File: src/rtl/regfile_2r1w.sv
// Register file with one byte-enabled write port and two registered read ports.
// The array is cleared by an init sweep after reset. Define REGFILE_BYPASS_EN to forward same-edge writes to reads.
//
// state   | meaning
// --------+-----------------------------------------------------------
// ST_INIT | sweep writes RESET_VAL to every entry; requests ignored
// ST_RUN  | normal operation: byte-enabled writes, two read ports
module regfile_2r1w #(
    parameter int                DATA_W    = 32,
    parameter int                ADDR_W    = 3,
    parameter logic [DATA_W-1:0] RESET_VAL = '0
) (
    input  logic                  clk,
    input  logic                  nreset,
    output logic                  init_busy,
    input  logic                  wr_en,
    input  logic [ADDR_W-1:0]     wr_addr,
    input  logic [DATA_W/8-1:0]   wr_be,
    input  logic [DATA_W-1:0]     wr_data,
    input  logic                  rd_en_a,
    input  logic [ADDR_W-1:0]     rd_addr_a,
    output logic [DATA_W-1:0]     rd_data_a,
    output logic                  rd_vld_a,
    input  logic                  rd_en_b,
    input  logic [ADDR_W-1:0]     rd_addr_b,
    output logic [DATA_W-1:0]     rd_data_b,
    output logic                  rd_vld_b
);

    localparam int DEPTH = 2**ADDR_W;
    localparam int NBYTE = DATA_W/8;

    typedef enum logic {
        ST_INIT = 1'b0,
        ST_RUN  = 1'b1
    } state_t;

    state_t              r_state;
    state_t              w_state_nxt;
    logic [ADDR_W-1:0]   r_init_cnt;
    logic [ADDR_W-1:0]   w_init_cnt_nxt;
    logic [DATA_W-1:0]   r_mem [DEPTH];

    logic                w_run;
    logic                w_mem_we;
    logic [ADDR_W-1:0]   w_mem_addr;
    logic [DATA_W-1:0]   w_mem_wdata;
    logic [DATA_W-1:0]   w_wr_merged;
    logic [DATA_W-1:0]   w_rd_word_a;
    logic [DATA_W-1:0]   w_rd_word_b;

    logic [DATA_W-1:0]   r_rd_data_a;
    logic [DATA_W-1:0]   r_rd_data_b;
    logic                r_rd_vld_a;
    logic                r_rd_vld_b;

    // Write word: new bytes where enabled, current contents elsewhere.
    always_comb begin
        w_wr_merged = r_mem[wr_addr];
        for (int i = 0; i < NBYTE; i++) begin
            if (wr_be[i]) begin
                w_wr_merged[8*i +: 8] = wr_data[8*i +: 8];
            end
        end
    end

    always_ff @(posedge clk or negedge nreset) begin
        if (!nreset) begin
            r_state    <= ST_INIT;
            r_init_cnt <= '0;
        end else begin
            r_state    <= w_state_nxt;
            r_init_cnt <= w_init_cnt_nxt;
        end
    end

    always_comb begin
        w_state_nxt    = r_state;
        w_init_cnt_nxt = r_init_cnt;
        w_run          = 1'b0;
        w_mem_we       = 1'b0;
        w_mem_addr     = wr_addr;
        w_mem_wdata    = w_wr_merged;
        case (r_state)
            ST_INIT: begin
                w_mem_we       = 1'b1;
                w_mem_addr     = r_init_cnt;
                w_mem_wdata    = RESET_VAL;
                w_init_cnt_nxt = r_init_cnt + 1'b1;
                if (&r_init_cnt) begin
                    w_state_nxt = ST_RUN;
                end
            end
            ST_RUN: begin
                w_run    = 1'b1;
                w_mem_we = wr_en;
            end
            default: begin
                w_state_nxt    = ST_INIT;
                w_init_cnt_nxt = '0;
            end
        endcase
    end

    assign init_busy = (r_state == ST_INIT);

    // The array has no reset; the init sweep is what clears it.
    always_ff @(posedge clk) begin
        if (w_mem_we) begin
            r_mem[w_mem_addr] <= w_mem_wdata;
        end
    end

    always_comb begin
        w_rd_word_a = r_mem[rd_addr_a];
        w_rd_word_b = r_mem[rd_addr_b];
`ifdef REGFILE_BYPASS_EN
        if (wr_en && (wr_addr == rd_addr_a)) begin
            w_rd_word_a = w_wr_merged;
        end
        if (wr_en && (wr_addr == rd_addr_b)) begin
            w_rd_word_b = w_wr_merged;
        end
`else
`endif
    end

    always_ff @(posedge clk or negedge nreset) begin
        if (!nreset) begin
            r_rd_data_a <= '0;
            r_rd_data_b <= '0;
            r_rd_vld_a  <= 1'b0;
            r_rd_vld_b  <= 1'b0;
        end else if (w_run) begin
            r_rd_vld_a <= rd_en_a;
            r_rd_vld_b <= rd_en_b;
            if (rd_en_a) begin
                r_rd_data_a <= w_rd_word_a;
            end
            if (rd_en_b) begin
                r_rd_data_b <= w_rd_word_b;
            end
        end else begin
            r_rd_vld_a <= 1'b0;
            r_rd_vld_b <= 1'b0;
        end
    end

    assign rd_data_a = r_rd_data_a;
    assign rd_data_b = r_rd_data_b;
    assign rd_vld_a  = r_rd_vld_a;
    assign rd_vld_b  = r_rd_vld_b;

endmodule
File: config.mk
export PLATFORM = asap7
export DESIGN_NAME = regfile_2r1w
export DESIGN_NICKNAME = d
export VERILOG_FILES = /design/src/rtl/regfile_2r1w.sv
export SDC_FILE = /design/constraint.sdc
export NUM_CORES = 1
export LEC_CHECK = 0
export BUFFER_PORTS_ARGS = -buffer_cell BUFx3_ASAP7_75t_R
export CAP_MARGIN = 20
export CORE_MARGIN = 1
export CORE_UTILIZATION = 50
export CORNER = BC
export CTS_CLUSTER_SIZE = 20
export DETAILED_ROUTE_END_ITERATION = 8
export PLACE_DENSITY = 0.72
export SLEW_MARGIN = 20
export SYNTH_ARGS = -nofsm -noshare
export SYNTH_HDL_FRONTEND = slang
export SYNTH_SLANG_ARGS = --single-unit
File: constraint.sdc
# times in ps, capacitances in fF
create_clock -name clk -period 167 [get_ports clk]
set_input_delay 33.4 -clock clk [delete_from_list [all_inputs] [get_ports clk]]
set_output_delay 33.4 -clock clk [all_outputs]
set_load 2 [all_outputs]
**Word-level counts from Yosys, hierarchy flattened**

Memories as Yosys holds them, arrays and structs flattened. A register that Yosys moved wholly into a read port is not among the register bits.
Cells that the tools add are included.

- Bits in registers: 6
- RAM bits: 256
- Bits of input ports: 50
- Output and inout port bits: 67
- Word-level logic and storage cells: 26
- Memories kept: 1

Memory list:

| name | words | bits a word | read ports | clocked after memory_dff | wr ports | RTL line | text |
|---|---|---|---|---|---|---|---|
| r_mem | 8 | 32 | 3 | 2 | 1 | 42 | `logic [DATA_W-1:0] r_mem [DEPTH];` |

- Add/sub/neg operators: 1
- Multiplexer cells: 14
- Bitwise gates (word level): 1
- Reductions and logical operators: 5

Operator list:

| operator | count |
|---|---|
| $mux 32 | 1 |
| $mux 8 | 4 |
| $mux 1 | 7 |
| $reduce_and 2->1 | 2 |
| $add 3x1->3 const B | 1 |
| $mux 3 | 1 |
| $reduce_and 3->1 | 1 |
| $logic_not 1->1 | 2 |
| $pmux 1 s2 | 1 |
| $not 1->1 | 1 |

**Longest topological paths before layout**

Gate-level depths: netlist (run 1).

- Depth in word-level cells: 4
- Depth in mapped cells: 9
- Mapped depth without buffers: 5

**Worst setup path before layout (run 1)**

OpenSTA, ideal clock, no wires.

- Path type: flip-flop to flip-flop
- From: reg r_state
- To: mem r_mem[4][10]
- Library setup time: 15.0 ps
- Arrival time: 186.3 ps
- Data required time: 152.0 ps
- Setup slack: -34.4 ps
- Cell stages (with the launch flop): 9
- Path buffers: 3
- Clock period less this slack: 201.4 ps
- Cell sequence: DFFASRHQNx1 BUFx6f NOR2x1 AO22x1 AND2x2 BUFx3 BUFx2 NOR2x1 AO21x2

- Longest elaborated chain between the ends: 4
- Elaborated cells on any way between the ends: 6
- Those cells by class: mux (5); bitwise (1)

RTL lines:

| item | RTL line | text |
|---|---|---|
| start, declared | 38 | `state_t r_state;` |
| start signal, assigned | 72 | `r_state <= w_state_nxt;` |
| $not 1->1 | -- |  |
| $pmux 1 s2 | 84 | `case (r_state)` |
| $mux 1 | 109 | `if (w_mem_we) begin` |
| $mux 1 (not written as such) | 110 | `r_mem[w_mem_addr] <= w_mem_wdata;` |
| end, declared | 42 |  |

Parallel ways exist; a longest one is shown, timed or not.

**Final worst setup path (run 1)**

- From: reg r_state
- To: mem r_mem[2][20]

The elaborated chain is that of the path after synthesis.

==> run_results.csv, run 1 <==
group,metric,value,unit
worst_setup_path,cp-start-kind,"register",
placed_design,preCtsSetupSlack,-38.18,ps
cts,clock-sinks,326,
cts,cts.clk_slew.worst_paths,17,ps
worst_setup_path,worst_path_max_delay_cell,"DFFASRHQNx1",
job,drv_cap,0,
logic_synthesis,synth.top_cell.area_share,25.03,%
floorplanning,num_rows,90,
worst_setup_path,arrival,260,ps
worst_setup_path,crit_family,"buffers and inverters",
routing,post-route-drc-count,0,
global_routing,gr-total-overflow,0,
placed_design,place_congestion,0.5883,
worst_setup_path,critPathBufInv,4,
pwr,p_per_area,30740,nW/um^2
floorplanning,die_h,26.42,um
sta,maxSlewViolCount,0,
logic_synthesis,yosysSeqAreaShare,33.93,%
sta,period_minus_slack,199.6,ps
worst_setup_path,critPathCapture,"r_mem[2][20]",
sta,layout_setup_ws,-32.61,ps
pwr,p_leak,237.0,nW
routing,detail_route.wirelength,8682,um
sta,max_freq,5.010,GHz
cells_and_area,drive_above_1_share,41.63,%
worst_setup_path,r2r_end,"r_mem[2][20]",
floorplanning,die_w,26.42,um
routing,vias,24860,
cells_and_area,final_common_cell,"NAND2x1",
global_routing,grt_max_degree,35,
placed_design,hpwl,5530,um
sta,fin_crit_sh,119.5,%
logic_synthesis,synth_area_leaders,"DFFHQNx1 25%, NOR2x1 11%, NAND2x1 11%",
pwr,irDropWorstVdd,10.35,mV
outcome,violations,"negative setup slack",
worst_setup_path,crit_cells,8,
cells_and_area,area_growth,20.82,%
logic_synthesis,ys_ff_latch,326,
outcome,status,"finished, violations left",
worst_setup_path,r2r_start,"r_state",
cts,clock_tree.root_cell,"BUFx8",
worst_setup_path,cpPeakStageDelay,43,ps
logic_synthesis,synth_area_per_cell,0.1188,um^2
cells_and_area,layout.nets,2910,
global_routing,grt_pass1_vias,21800,
worst_setup_path,critical_path_class,"reg -> reg",
cts,htreeDepth,1,
sta,setup_viol,386,
sta,max_slew_margin,76.85,%
worst_setup_path,worstPathRequired,227,ps
floorplanning,dieArea,698.1,um^2
placed_design,dp_cells,2926,
cells_and_area,diodes,0,
placed_design,portBuffers,116,
global_routing,grt_pass1_wl,12340,um
floorplanning,io_pins,117,
floorplanning,start_util,50.39,%
sta,rsz0062_at_grt,"true",
logic_synthesis,synth.distinct_cells,28,
worst_setup_path,crit_path_end_kind,"register",
sta,tightest_slew,74.07,ps
logic_synthesis,yosysWarnings,1,
cts,insertion_delay,70,ps
sta,skew,7.375,ps
cts,clockBufferDepth,3,
worst_setup_path,crit_top_cell,"BUFx6f",
worst_setup_path,r2r_slack,-33,ps
sta,holdWs,8.511,ps
routing,first_pass_iters,4,
worst_setup_path,worstPathCellList,"BUFx6f -> BUFx6f -> AND3x4 -> OA21x2 -> BUFx6f -> BUFx12f -> NOR2x2 -> AO21x1",
cts,cts_buffers,20,
global_routing,grt_usage,14.03,%
cts,cts_tree,"built",
floorplanning,core,591.8,um^2
routing,drt-initial-drc-count,603,
sta,hold_violations,0,
routing,drtAntennaViolNets,0,
worst_hold_path,worstHoldPathType,"in -> reg",
logic_synthesis,synth_area,298.2,um^2
routing,post_drt_wl_per_cell,2.844,um
worst_setup_path,cp_max_fo,8,
routing,via_per_inst,8.141,
worst_setup_path,crit_start,"r_state",
worst_setup_path,reg2reg_depth,8,
cells_and_area,stdcell_count,3053,
cells_and_area,fill_cells,2968,
logic_synthesis,synth_area_leader_cell,"DFFHQNx1",
logic_synthesis,synthCells,2510,
cells_and_area,final_cell_mix,"385 x NAND2x1, 306 x AO21x1, 281 x NOR2x1",
-- where the power goes --
part	switching, mW	total (mW)	internal [mW]
registers	0.730	4.55	3.82
logic	1.78	4.14	2.36
clock network	1.08	2.38	1.30
total	3.59	11.1	7.49
-- stage by stage --
stage	power, mW	util (%)	setup TNS [ps]	area, um^2
final	11.08	60.88	-7547	360.3
after global routing	11.33	60.88	-9255	360.3
after CTS	10.92	59.49	-5979	352.0
after detailed placement	8.485	55.86	-10103	330.6
after global placement	8.428	55.86	-9640	330.6
after floorplan	7.690	-	-5835	310.0
-- registers in the layout, summed over array words and instances (netlist names) --
register and flops:
rd_data_a 32, rd_vld_a 1, rd_data_b 32, rd_vld_b 1, r_state 1, r_mem 256
r_init_cnt 3
-- worst min-delay path: cells and delay by family --
kind,cells,cell delay [ps]
AO/OA/AOI/OAI,3,47
buffers and inverters,1,10
-- worst min-delay path by stage --
stage / slack [ps] / from / depth (start not counted) / end
floorplan: 16 / nreset / 0 / r_init_cnt[0]
finish: 9 / wr_data[0] / 4 / r_mem[0][0]
detailed placement: 39 / nreset / 1 / rd_data_a[18]
global placement: 39 / nreset / 1 / rd_data_a[18]
global route: 6 / rd_en_a / 3 / rd_vld_a
CTS: 5 / rd_en_a / 3 / rd_vld_a
-- metal layers --
metal  track usage [%]  up-vias  wire (um)
M1                   -     9119          -
M2               32.61    13510       2879
M3               30.16     1988       4352
M4               2.517      236       1193
M5               2.533        2        252
M6                   0        0          3
M7                   0        -          0
-- repair_timing --
| action | in CTS | in global routing |
|---|---|---|
| endpoints found under the hold margin | 58 | 0 |
| hold buffers | 4 | 0 |
| setup endpoints to repair | 387 | 388 |
| resized for setup | 147 | 110 |
| gates cloned | 35 | 13 |
| setup buffers | 28 | 13 |
| pin swaps | 6 | 6 |
-- layout make-up --
class,count,area [um^2],area share [%]
Multi-Input combinational cell,1763,176.6,49.02
Inverter,210,9.346,2.594
Clock buffer,35,7.975,2.213
Timing Repair Buffer,469,56.86,15.78
Tap cell,180,5.249,1.457
Sequential cell,326,101.2,28.08
Tie cell,70,3.062,0.8498
-- synthesized netlist by cell type --
library cell    n
AND2x2          7
AND3x1          3
AND3x4          1
AO21x1        306
AO21x2        142
AO221x1        32
AO22x1          1
AO32x1          2
AO33x2         32
BUFx12f         4
BUFx2         142
BUFx3          40
BUFx4f         17
BUFx5           1
BUFx6f         11
DFFASRHQNx1    70
DFFHQNx1      256
INVx1         208
INVx3           1
INVx8           1
NAND2x1       385
NOR2x1        388
OA211x2       224
OA21x2        164
OA22x2          2
OR3x1          66
TIEHIx1         1
XNOR2x2         3
-- cells by family (layout without fill, tap and decap cells) --
kind of cell / count (synthesis) / in the layout / synth area share [%]
XOR/XNOR: 3 / 3 / 0.1613
AO/OA/AOI/OAI: 905 / 907 / 31.56
other: 1 / 70 / 0.01467
flip-flops: 326 / 326 / 33.93
buffers and inverters: 425 / 714 / 9.362
AND/OR/NAND/NOR: 850 / 853 / 24.97
Note: power is estimated with default switching activity, not from simulation.
==> inputs of run 2 (changes only) <==
--- a/config.mk
+++ b/config.mk
@@ -5,6 +5,7 @@
 export SDC_FILE = /design/constraint.sdc
 export NUM_CORES = 1
 export LEC_CHECK = 0
+export ABC_AREA = 1
 export BUFFER_PORTS_ARGS = -buffer_cell BUFx3_ASAP7_75t_R
 export CAP_MARGIN = 20
 export CORE_MARGIN = 1
==> run 2 against run 1 <==
The flow still finishes with violations (negative setup slack). First-iteration DRC count shrank 13%. Sequential share of layout area shrank 2.8 points. Non-clock buffer count up 24. Global-route usage up 0.49 points. Worst setup slack worse by 7.7 ps. Sequential power decreased by 0.9%. Via count up 13%. Die area is 15% higher. Critical path type unchanged. Largest power group unchanged.
==> run_results.csv, run 2 <==
group,metric,value,unit
outcome,status,"finished, violations left",
outcome,violations,"negative setup slack",
cells_and_area,area_growth,15.78,%
floorplanning,die_w,28.29,um
worst_setup_path,cp-start-kind,"register",
cts,clock-sinks,326,
worst_setup_path,critical_path_class,"reg -> reg",
worst_setup_path,crit_family,"buffers and inverters",
routing,first_pass_iters,4,
cells_and_area,fin_util,58.23,%
sta,skew,6.475,ps
pwr,finalPower,11.19,mW
worst_setup_path,reg2reg_depth,9,
worst_setup_path,worstPathCellList,"BUFx6f -> INVx6 -> OR2x6 -> AOI21x1 -> BUFx3 -> BUFx6f -> AND2x4 -> BUFx12f -> AOI21x1",
pwr,internal_power,6.954,mW
sta,maxSlewViolCount,0,
placed_design,place_congestion,0.6192,
sta,rsz0062_at_grt,"true",
pwr,p_comb_share,38.8,%
logic_synthesis,synth.top_cell.area_share,21.60,%
pwr,seq_power_share,40.3,%
cells_and_area,largest_reg_flops,256,
logic_synthesis,ys_ff_latch,326,
cts,clockBufferDepth,3,
job,drv_cap,0,
worst_setup_path,critPathBufInv,5,
cells_and_area,largest-register,"r_mem",
global_routing,grt_pass1_wl,14570,um
worst_setup_path,worst_path_max_delay_cell,"DFFASRHQNx1",
cells_and_area,final_area,400.2,um^2
routing,drtAntennaViolNets,0,
routing,dr_wl_m4,1463,um
sta,layout_setup_ws,-40.26,ps
worst_setup_path,crit_path_end_kind,"register",
pwr,switching_share,37.84,%
logic_synthesis,synthCells,2831,
routing,detail_route.wirelength,9912,um
placed_design,post_dp_cell_area,376.5,um^2
cells_and_area,diodes,0,
worst_setup_path,r2r_slack,-40,ps
sta,max_freq,4.825,GHz
floorplanning,io_pins,117,
worst_setup_path,cp_max_fo,9,
routing,wl_m3,4956,um
sta,fin_crit_sh,124.1,%
pwr,p_leak,219.2,nW
cells_and_area,stdcell_count,3407,
sta,hold_violations,0,
worst_setup_path,cpPeakStageDelay,43,ps
sta,max_slew_margin,72.56,%
logic_synthesis,synthArstFlopShare,21.47,%
sta,setup_viol,385,
cts,cts_buffers,20,
global_routing,grt_max_degree,33,
logic_synthesis,synth_area,345.7,um^2
worst_setup_path,worstPathRequired,224,ps
cts,htreeDepth,1,
placed_design,dp_cells,3300,
cells_and_area,layout.nets,3201,
routing,via_per_inst,8.252,
routing,wl_m2,3181,um
routing,post-route-drc-count,0,
cells_and_area,drive_above_1_share,28.29,%
sta,tightest_slew,87.81,ps
worst_hold_path,hold_depth,4,
placed_design,portBuffers,116,
pwr,p_clk_share,20.8,%
global_routing,grt_usage,14.52,%
worst_setup_path,r2r_start,"r_state",
pwr,p_per_area,27950,nW/um^2
floorplanning,num_rows,97,
sta,setup_tns,-10245,ps
cts,clock_tree.root_cell,"BUFx8",
cells_and_area,final_cell_mix,"563 x AOI21x1, 416 x OAI21x1, 329 x INVx1",
logic_synthesis,synth_area_per_cell,0.1221,um^2
logic_synthesis,synth_area_leaders,"DFFHQNx1 22%, AOI21x1 19%, OAI21x1 14%",
cts,cts_tree,"built",
logic_synthesis,post-synth-top-count-cell,"AOI21x1",
worst_setup_path,r2r_end,"r_mem[1][16]",
logic_synthesis,synth.distinct_cells,27,
placed_design,hpwl,7105,um
floorplanning,die_h,28.29,um
floorplanning,dieArea,800.5,um^2
floorplanning,core,687.3,um^2
cts,cts.clk_slew.worst_paths,19,ps
routing,post_drt_wl_per_cell,2.909,um
worst_setup_path,arrival,265,ps
cells_and_area,final_common_cell,"AOI21x1",
cts,insertion_delay,71,ps
global_routing,grt_pass1_vias,25010,
logic_synthesis,synth_area_leader_cell,"DFFHQNx1",
pwr,power.switching,4.233,mW
sta,period_minus_slack,207.3,ps
worst_hold_path,min_to,"r_mem[3][31]",
logic_synthesis,synth_common_cells,"563 x AOI21x1, 416 x OAI21x1, 335 x INVx1",
logic_synthesis,yosysSeqAreaShare,29.27,%
logic_synthesis,yosysWarnings,1,
worst_hold_path,min-delay-start,"wr_data[31]",
pwr,irDropWorstVdd,12.19,mV
global_routing,gr-total-overflow,0,
routing,vias,28110,
logic_synthesis,ys.flop_type,"DFFHQNx1",
worst_hold_path,worstHoldPathType,"in -> reg",
routing,drt-initial-drc-count,527,
floorplanning,start_util,50.29,%
==> run 2: what timing repair did <==
item,in CTS,in global routing
endpoints found under the setup margin,388,389
pin swaps,4,41
hold buffers,12,0
resized for setup,71,99
endpoints found under the hold margin,99,0
cloned,7,11
setup buffers,7,35
==> run 2: power by group through the flow <==
stage          logic [mW]  registers, mW  clock network (mW)
2_1_floorplan        3.49           4.50                   0
3_3_place_gp         4.09           4.57                   0
3_5_place_dp         4.15           4.59                   0
4_1_cts              4.21           4.51                2.32
5_1_grt              4.53           4.55                2.40
6_report             4.34           4.51                2.33
==> run 2: cell families (layout without fill, tap and decap cells) <==
| logic type | count (synthesis) | after routing | share of synthesized area (%) |
|---|---|---|---|
| and+or+nand+nor | 390 | 390 | 10.22 |
| AOI/OAI and AO/OA | 1508 | 1508 | 48.38 |
| buffers and inverters | 603 | 867 | 11.97 |
| xor gates and xnor gates | 3 | 3 | 0.1392 |
| DFF | 326 | 326 | 29.27 |
| other | 1 | 70 | 0.01265 |
==> run 2: per-layer routing <==
metal | global-route usage, % | vias to the layer above | part of all wire (%)
M1 | - | 10030 | -
M2 | 33.93 | 15430 | 32
M3 | 30.65 | 2392 | 50
M4 | 2.862 | 267 | 15
M5 | 2.870 | 0 | 3.1
M6 | 0 | 0 | 0
M7 | 0 | - | 0
==> run 2: how the worst max path moves through the flow <==
stage	cells after the start	startpoint	end	slack, ps
2_1_floorplan	10	r_state	r_mem[4][10]	-32
3_3_place_gp	8	wr_addr[0]	r_mem[6][12]	-37
3_5_place_dp	8	wr_addr[0]	r_mem[7][12]	-40
4_1_cts	9	r_state	r_mem[5][3]	-37
5_1_grt	8	r_state	r_mem[2][15]	-45
6_report	9	r_state	r_mem[1][16]	-40
==> run 2: per-stage QoR <==
stage / hold WS (ps) / worst slack, ps
2_1_floorplan: 16.50 / -31.58
3_3_place_gp: 41.19 / -37.50
3_5_place_dp: 40.70 / -40.48
4_1_cts: 0.1418 / -37.28
5_1_grt: -0.5419 / -45.24
6_report: 1.562 / -40.26
==> run 2: layout make-up <==
cell class	count	area [um^2]
Timing Repair Buffer	493	62.21
Multi-Input combinational cell	1901	204.0
Inverter	339	15.05
Tap cell	243	7.086
Clock buffer	34	7.538
Sequential cell	326	101.2
Tie cell	70	3.062
Clock inverter	1	0.07290
Fill cell	3434	287.1
==> run 2: worst min-delay path: stages <==
cell and delay, ps:
BUFx3 10, OA21x2 17, OAI21x1 16, AOI21x1 9
==> inputs of run 3 (changes only) <==
--- a/config.mk
+++ b/config.mk
@@ -9,11 +9,11 @@
 export BUFFER_PORTS_ARGS = -buffer_cell BUFx3_ASAP7_75t_R
 export CAP_MARGIN = 20
 export CORE_MARGIN = 1
-export CORE_UTILIZATION = 50
+export CORE_UTILIZATION = 55
 export CORNER = BC
 export CTS_CLUSTER_SIZE = 20
 export DETAILED_ROUTE_END_ITERATION = 8
-export PLACE_DENSITY = 0.72
+export PLACE_DENSITY = 0.75
 export SLEW_MARGIN = 20
 export SYNTH_ARGS = -nofsm -noshare
 export SYNTH_HDL_FRONTEND = slang
==> constraint.sdc (replaced) <==
# times in ps, capacitances in fF
create_clock -name clk -period 234 [get_ports clk]
set_input_delay 46.8 -clock clk [delete_from_list [all_inputs] [get_ports clk]]
set_output_delay 46.8 -clock clk [all_outputs]
set_load 2 [all_outputs]
==> run 3 against run 2 <==
The run now ends clean. Register-to-register slack improved by 45 ps. Final cell count decreased by 8.2%. Clock skew grew 1.4 ps. Core utilization is 0.48 points higher. Via count decreased by 3.9%. Die area is 8.5% lower. Maximum frequency fell by 9.4%. Critical path depth decreased by 2. Cell area down 8.9%. Global-route usage is 0.79 points higher. Critical path type unchanged. Largest power group unchanged.
==> run_results.csv, run 3 (same netlist as run 2, synthesis figures left out) <==
group,metric,value,unit
sta,tightest_slew,121.2,ps
sta,period_minus_slack,228.8,ps
sta,max_freq,4.370,GHz
routing,post_drt_wl_per_cell,3.015,um
cts,clock-sinks,326,
pwr,p_comb_share,36.9,%
sta,max_slew_margin,62.13,%
worst_setup_path,arrival,283,ps
worst_setup_path,worstPathRequired,288,ps
worst_setup_path,worst_path_max_delay_cell,"DFFASRHQNx1",
routing,via_per_inst,8.638,
sta,setup_viol,0,
sta,setup_tns,0,ps
global_routing,grt_pass1_vias,24630,
pwr,p_clk_share,21.6,%
routing,drtAntennaViolNets,0,
cts,cts_setup_buffers,0,
routing,drt-initial-drc-count,424,
cts,clock_tree.root_cell,"BUFx8",
sta,skew,7.845,ps
sta,hold_violations,0,
pwr,power.switching,2.950,mW
floorplanning,start_util,55.66,%
cells_and_area,final_area,364.6,um^2
outcome,status,"completed",
cells_and_area,multiInputGateArea,203.3,um^2
routing,wl_m3,4765,um
cells_and_area,fill_cells,3130,
routing,route.top_layer_used,"M7",
worst_setup_path,cp_max_fo,16,
global_routing,grt_max_degree,55,
cells_and_area,fin_util,58.71,%
placed_design,dp_cells,3087,
sta,maxSlewViolCount,0,
floorplanning,dieArea,732.7,um^2
placed_design,hpwl,6156,um
floorplanning,core,621.1,um^2
floorplanning,die_w,27.07,um
cells_and_area,final_cell_mix,"563 x AOI21x1, 416 x OAI21x1, 330 x INVx1",
cells_and_area,area.sequential,101.2,um^2
cells_and_area,stdcell_count,3127,
cells_and_area,final_common_cell,"AOI21x1",
pwr,p_per_area,21240,nW/um^2
placed_design,post_dp_cell_area,356.5,um^2
sta,rsz0062_at_grt,"false",
routing,dr_wl_m4,1365,um
worst_setup_path,worstPathCellList,"INVx2 -> OR2x2 -> AOI21x1 -> BUFx6f -> BUFx6f -> AOI21x1 -> AOI21x1",
pwr,finalPower,7.745,mW
placed_design,portBuffers,116,
cells_and_area,drive_above_1_share,22.83,%
cts,cts_buffers,20,
floorplanning,io_pins,117,
worst_setup_path,cpPeakStageDelay,49,ps
global_routing,gr-total-overflow,0,
cts,cts_tree,"built",
cells_and_area,largest_reg_flops,256,
cts,cts.clk_slew.worst_paths,15,ps
sta,fin_crit_sh,97.78,%
placed_design,place_congestion,0.5925,
worst_setup_path,crit_top_cell,"AOI21x1",
routing,vias,27010,
worst_setup_path,crit_path_end_kind,"register",
worst_setup_path,cp-start-kind,"register",
routing,detail_route.wirelength,9427,um
global_routing,grt_pass1_wl,14130,um
routing,post-route-drc-count,0,
job,drv_cap,0,
routing,first_pass_iters,4,
cts,clockBufferDepth,3,
cells_and_area,largest-register,"r_mem",
cts,htreeDepth,1,
pwr,p_leak,183.7,nW
worst_hold_path,worstHoldPathType,"in -> reg",
pwr,switching_share,38.09,%
cells_and_area,layout.nets,2979,
floorplanning,die_h,27.07,um
pwr,irDropWorstVdd,8.064,mV
global_routing,grt_usage,15.31,%
pwr,seq_power_share,41.6,%
cts,insertion_delay,72,ps
cells_and_area,area_growth,5.487,%
cells_and_area,diodes,0,
routing,wl_m2,3018,um
pwr,internal_power,4.795,mW
floorplanning,num_rows,92,
worst_setup_path,critical_path_class,"reg -> reg",
==> run 3: cell count changes in the layout (fill, tap and decap cells not counted), sizes merged <==
cell	change
BUF	-220
INV	-1
==> run 3: layout make-up <==
type | instances | area share [%]
repair buffers | 271 | 7.953
inverters | 339 | 4.107
multi-input cells | 1901 | 55.75
clock buffers | 36 | 2.127
well taps | 184 | 1.471
flip-flops and latches | 326 | 27.75
tie cells | 70 | 0.8397
==> run 3: worst paths after layout <==
path / startpoint / endpoint / slack, ps / depth (start not counted)
worst max-delay path: r_state / r_mem[3][17] / 5 / 7
worst min-delay path: rd_addr_b[2] / rd_data_b[3] / 10 / 5
worst max register to register: r_state / r_mem[3][17] / 5 / 7
worst min register to register: rd_data_a[24] / rd_data_a[24] / 47 / 2
max in group asynchronous: nreset / rd_data_a[17] / 143 / 4
min in group asynchronous: nreset / rd_data_a[1] / 11 / 3
==> run 3: through the flow <==
stage | hold slack (ps) | setup WS (ps)
after floorplan | 29.90 | 33.55
after detailed placement | 46.79 | 10.93
after global routing | 6.777 | 0.7933
after global placement | 46.31 | 12.76
final | 10.09 | 5.190
after CTS | 7.594 | 6.130
==> run 3: power by group through the flow <==
stage / Combinational [mW] / Clock [mW] / Sequential, mW
2_1_floorplan: 2.45 / 0 / 3.21
3_3_place_gp: 2.79 / 0 / 3.26
3_5_place_dp: 2.83 / 0 / 3.27
4_1_cts: 2.84 / 1.67 / 3.22
5_1_grt: 2.98 / 1.72 / 3.25
6_report: 2.85 / 1.67 / 3.22
==> run 3: repair_timing <==
item | 4_1_cts | 5_1_grt
setup endpoints to repair | 0 | 13
hold endpoints to repair | 32 | 0
gates resized for setup | 0 | 3
hold buffers | 4 | 0
==> run 3: worst max-delay path, delay by kind of cell, from the launching register on <==
kind            cells  cell delay (ps)
compound gates      3               55
buf+inv             3               67
flops               1               49
simple gates        1               27
==> run 3: routing by layer <==
| layer | vias up | track usage [%] |
|---|---|---|
| M5 | 8 | 2.759 |
| M2 | 14840 | 35.11 |
| M7 | - | 0 |
| M3 | 2335 | 32.87 |
| M1 | 9585 | - |
| M4 | 239 | 3.287 |
| M6 | 2 | 0 |
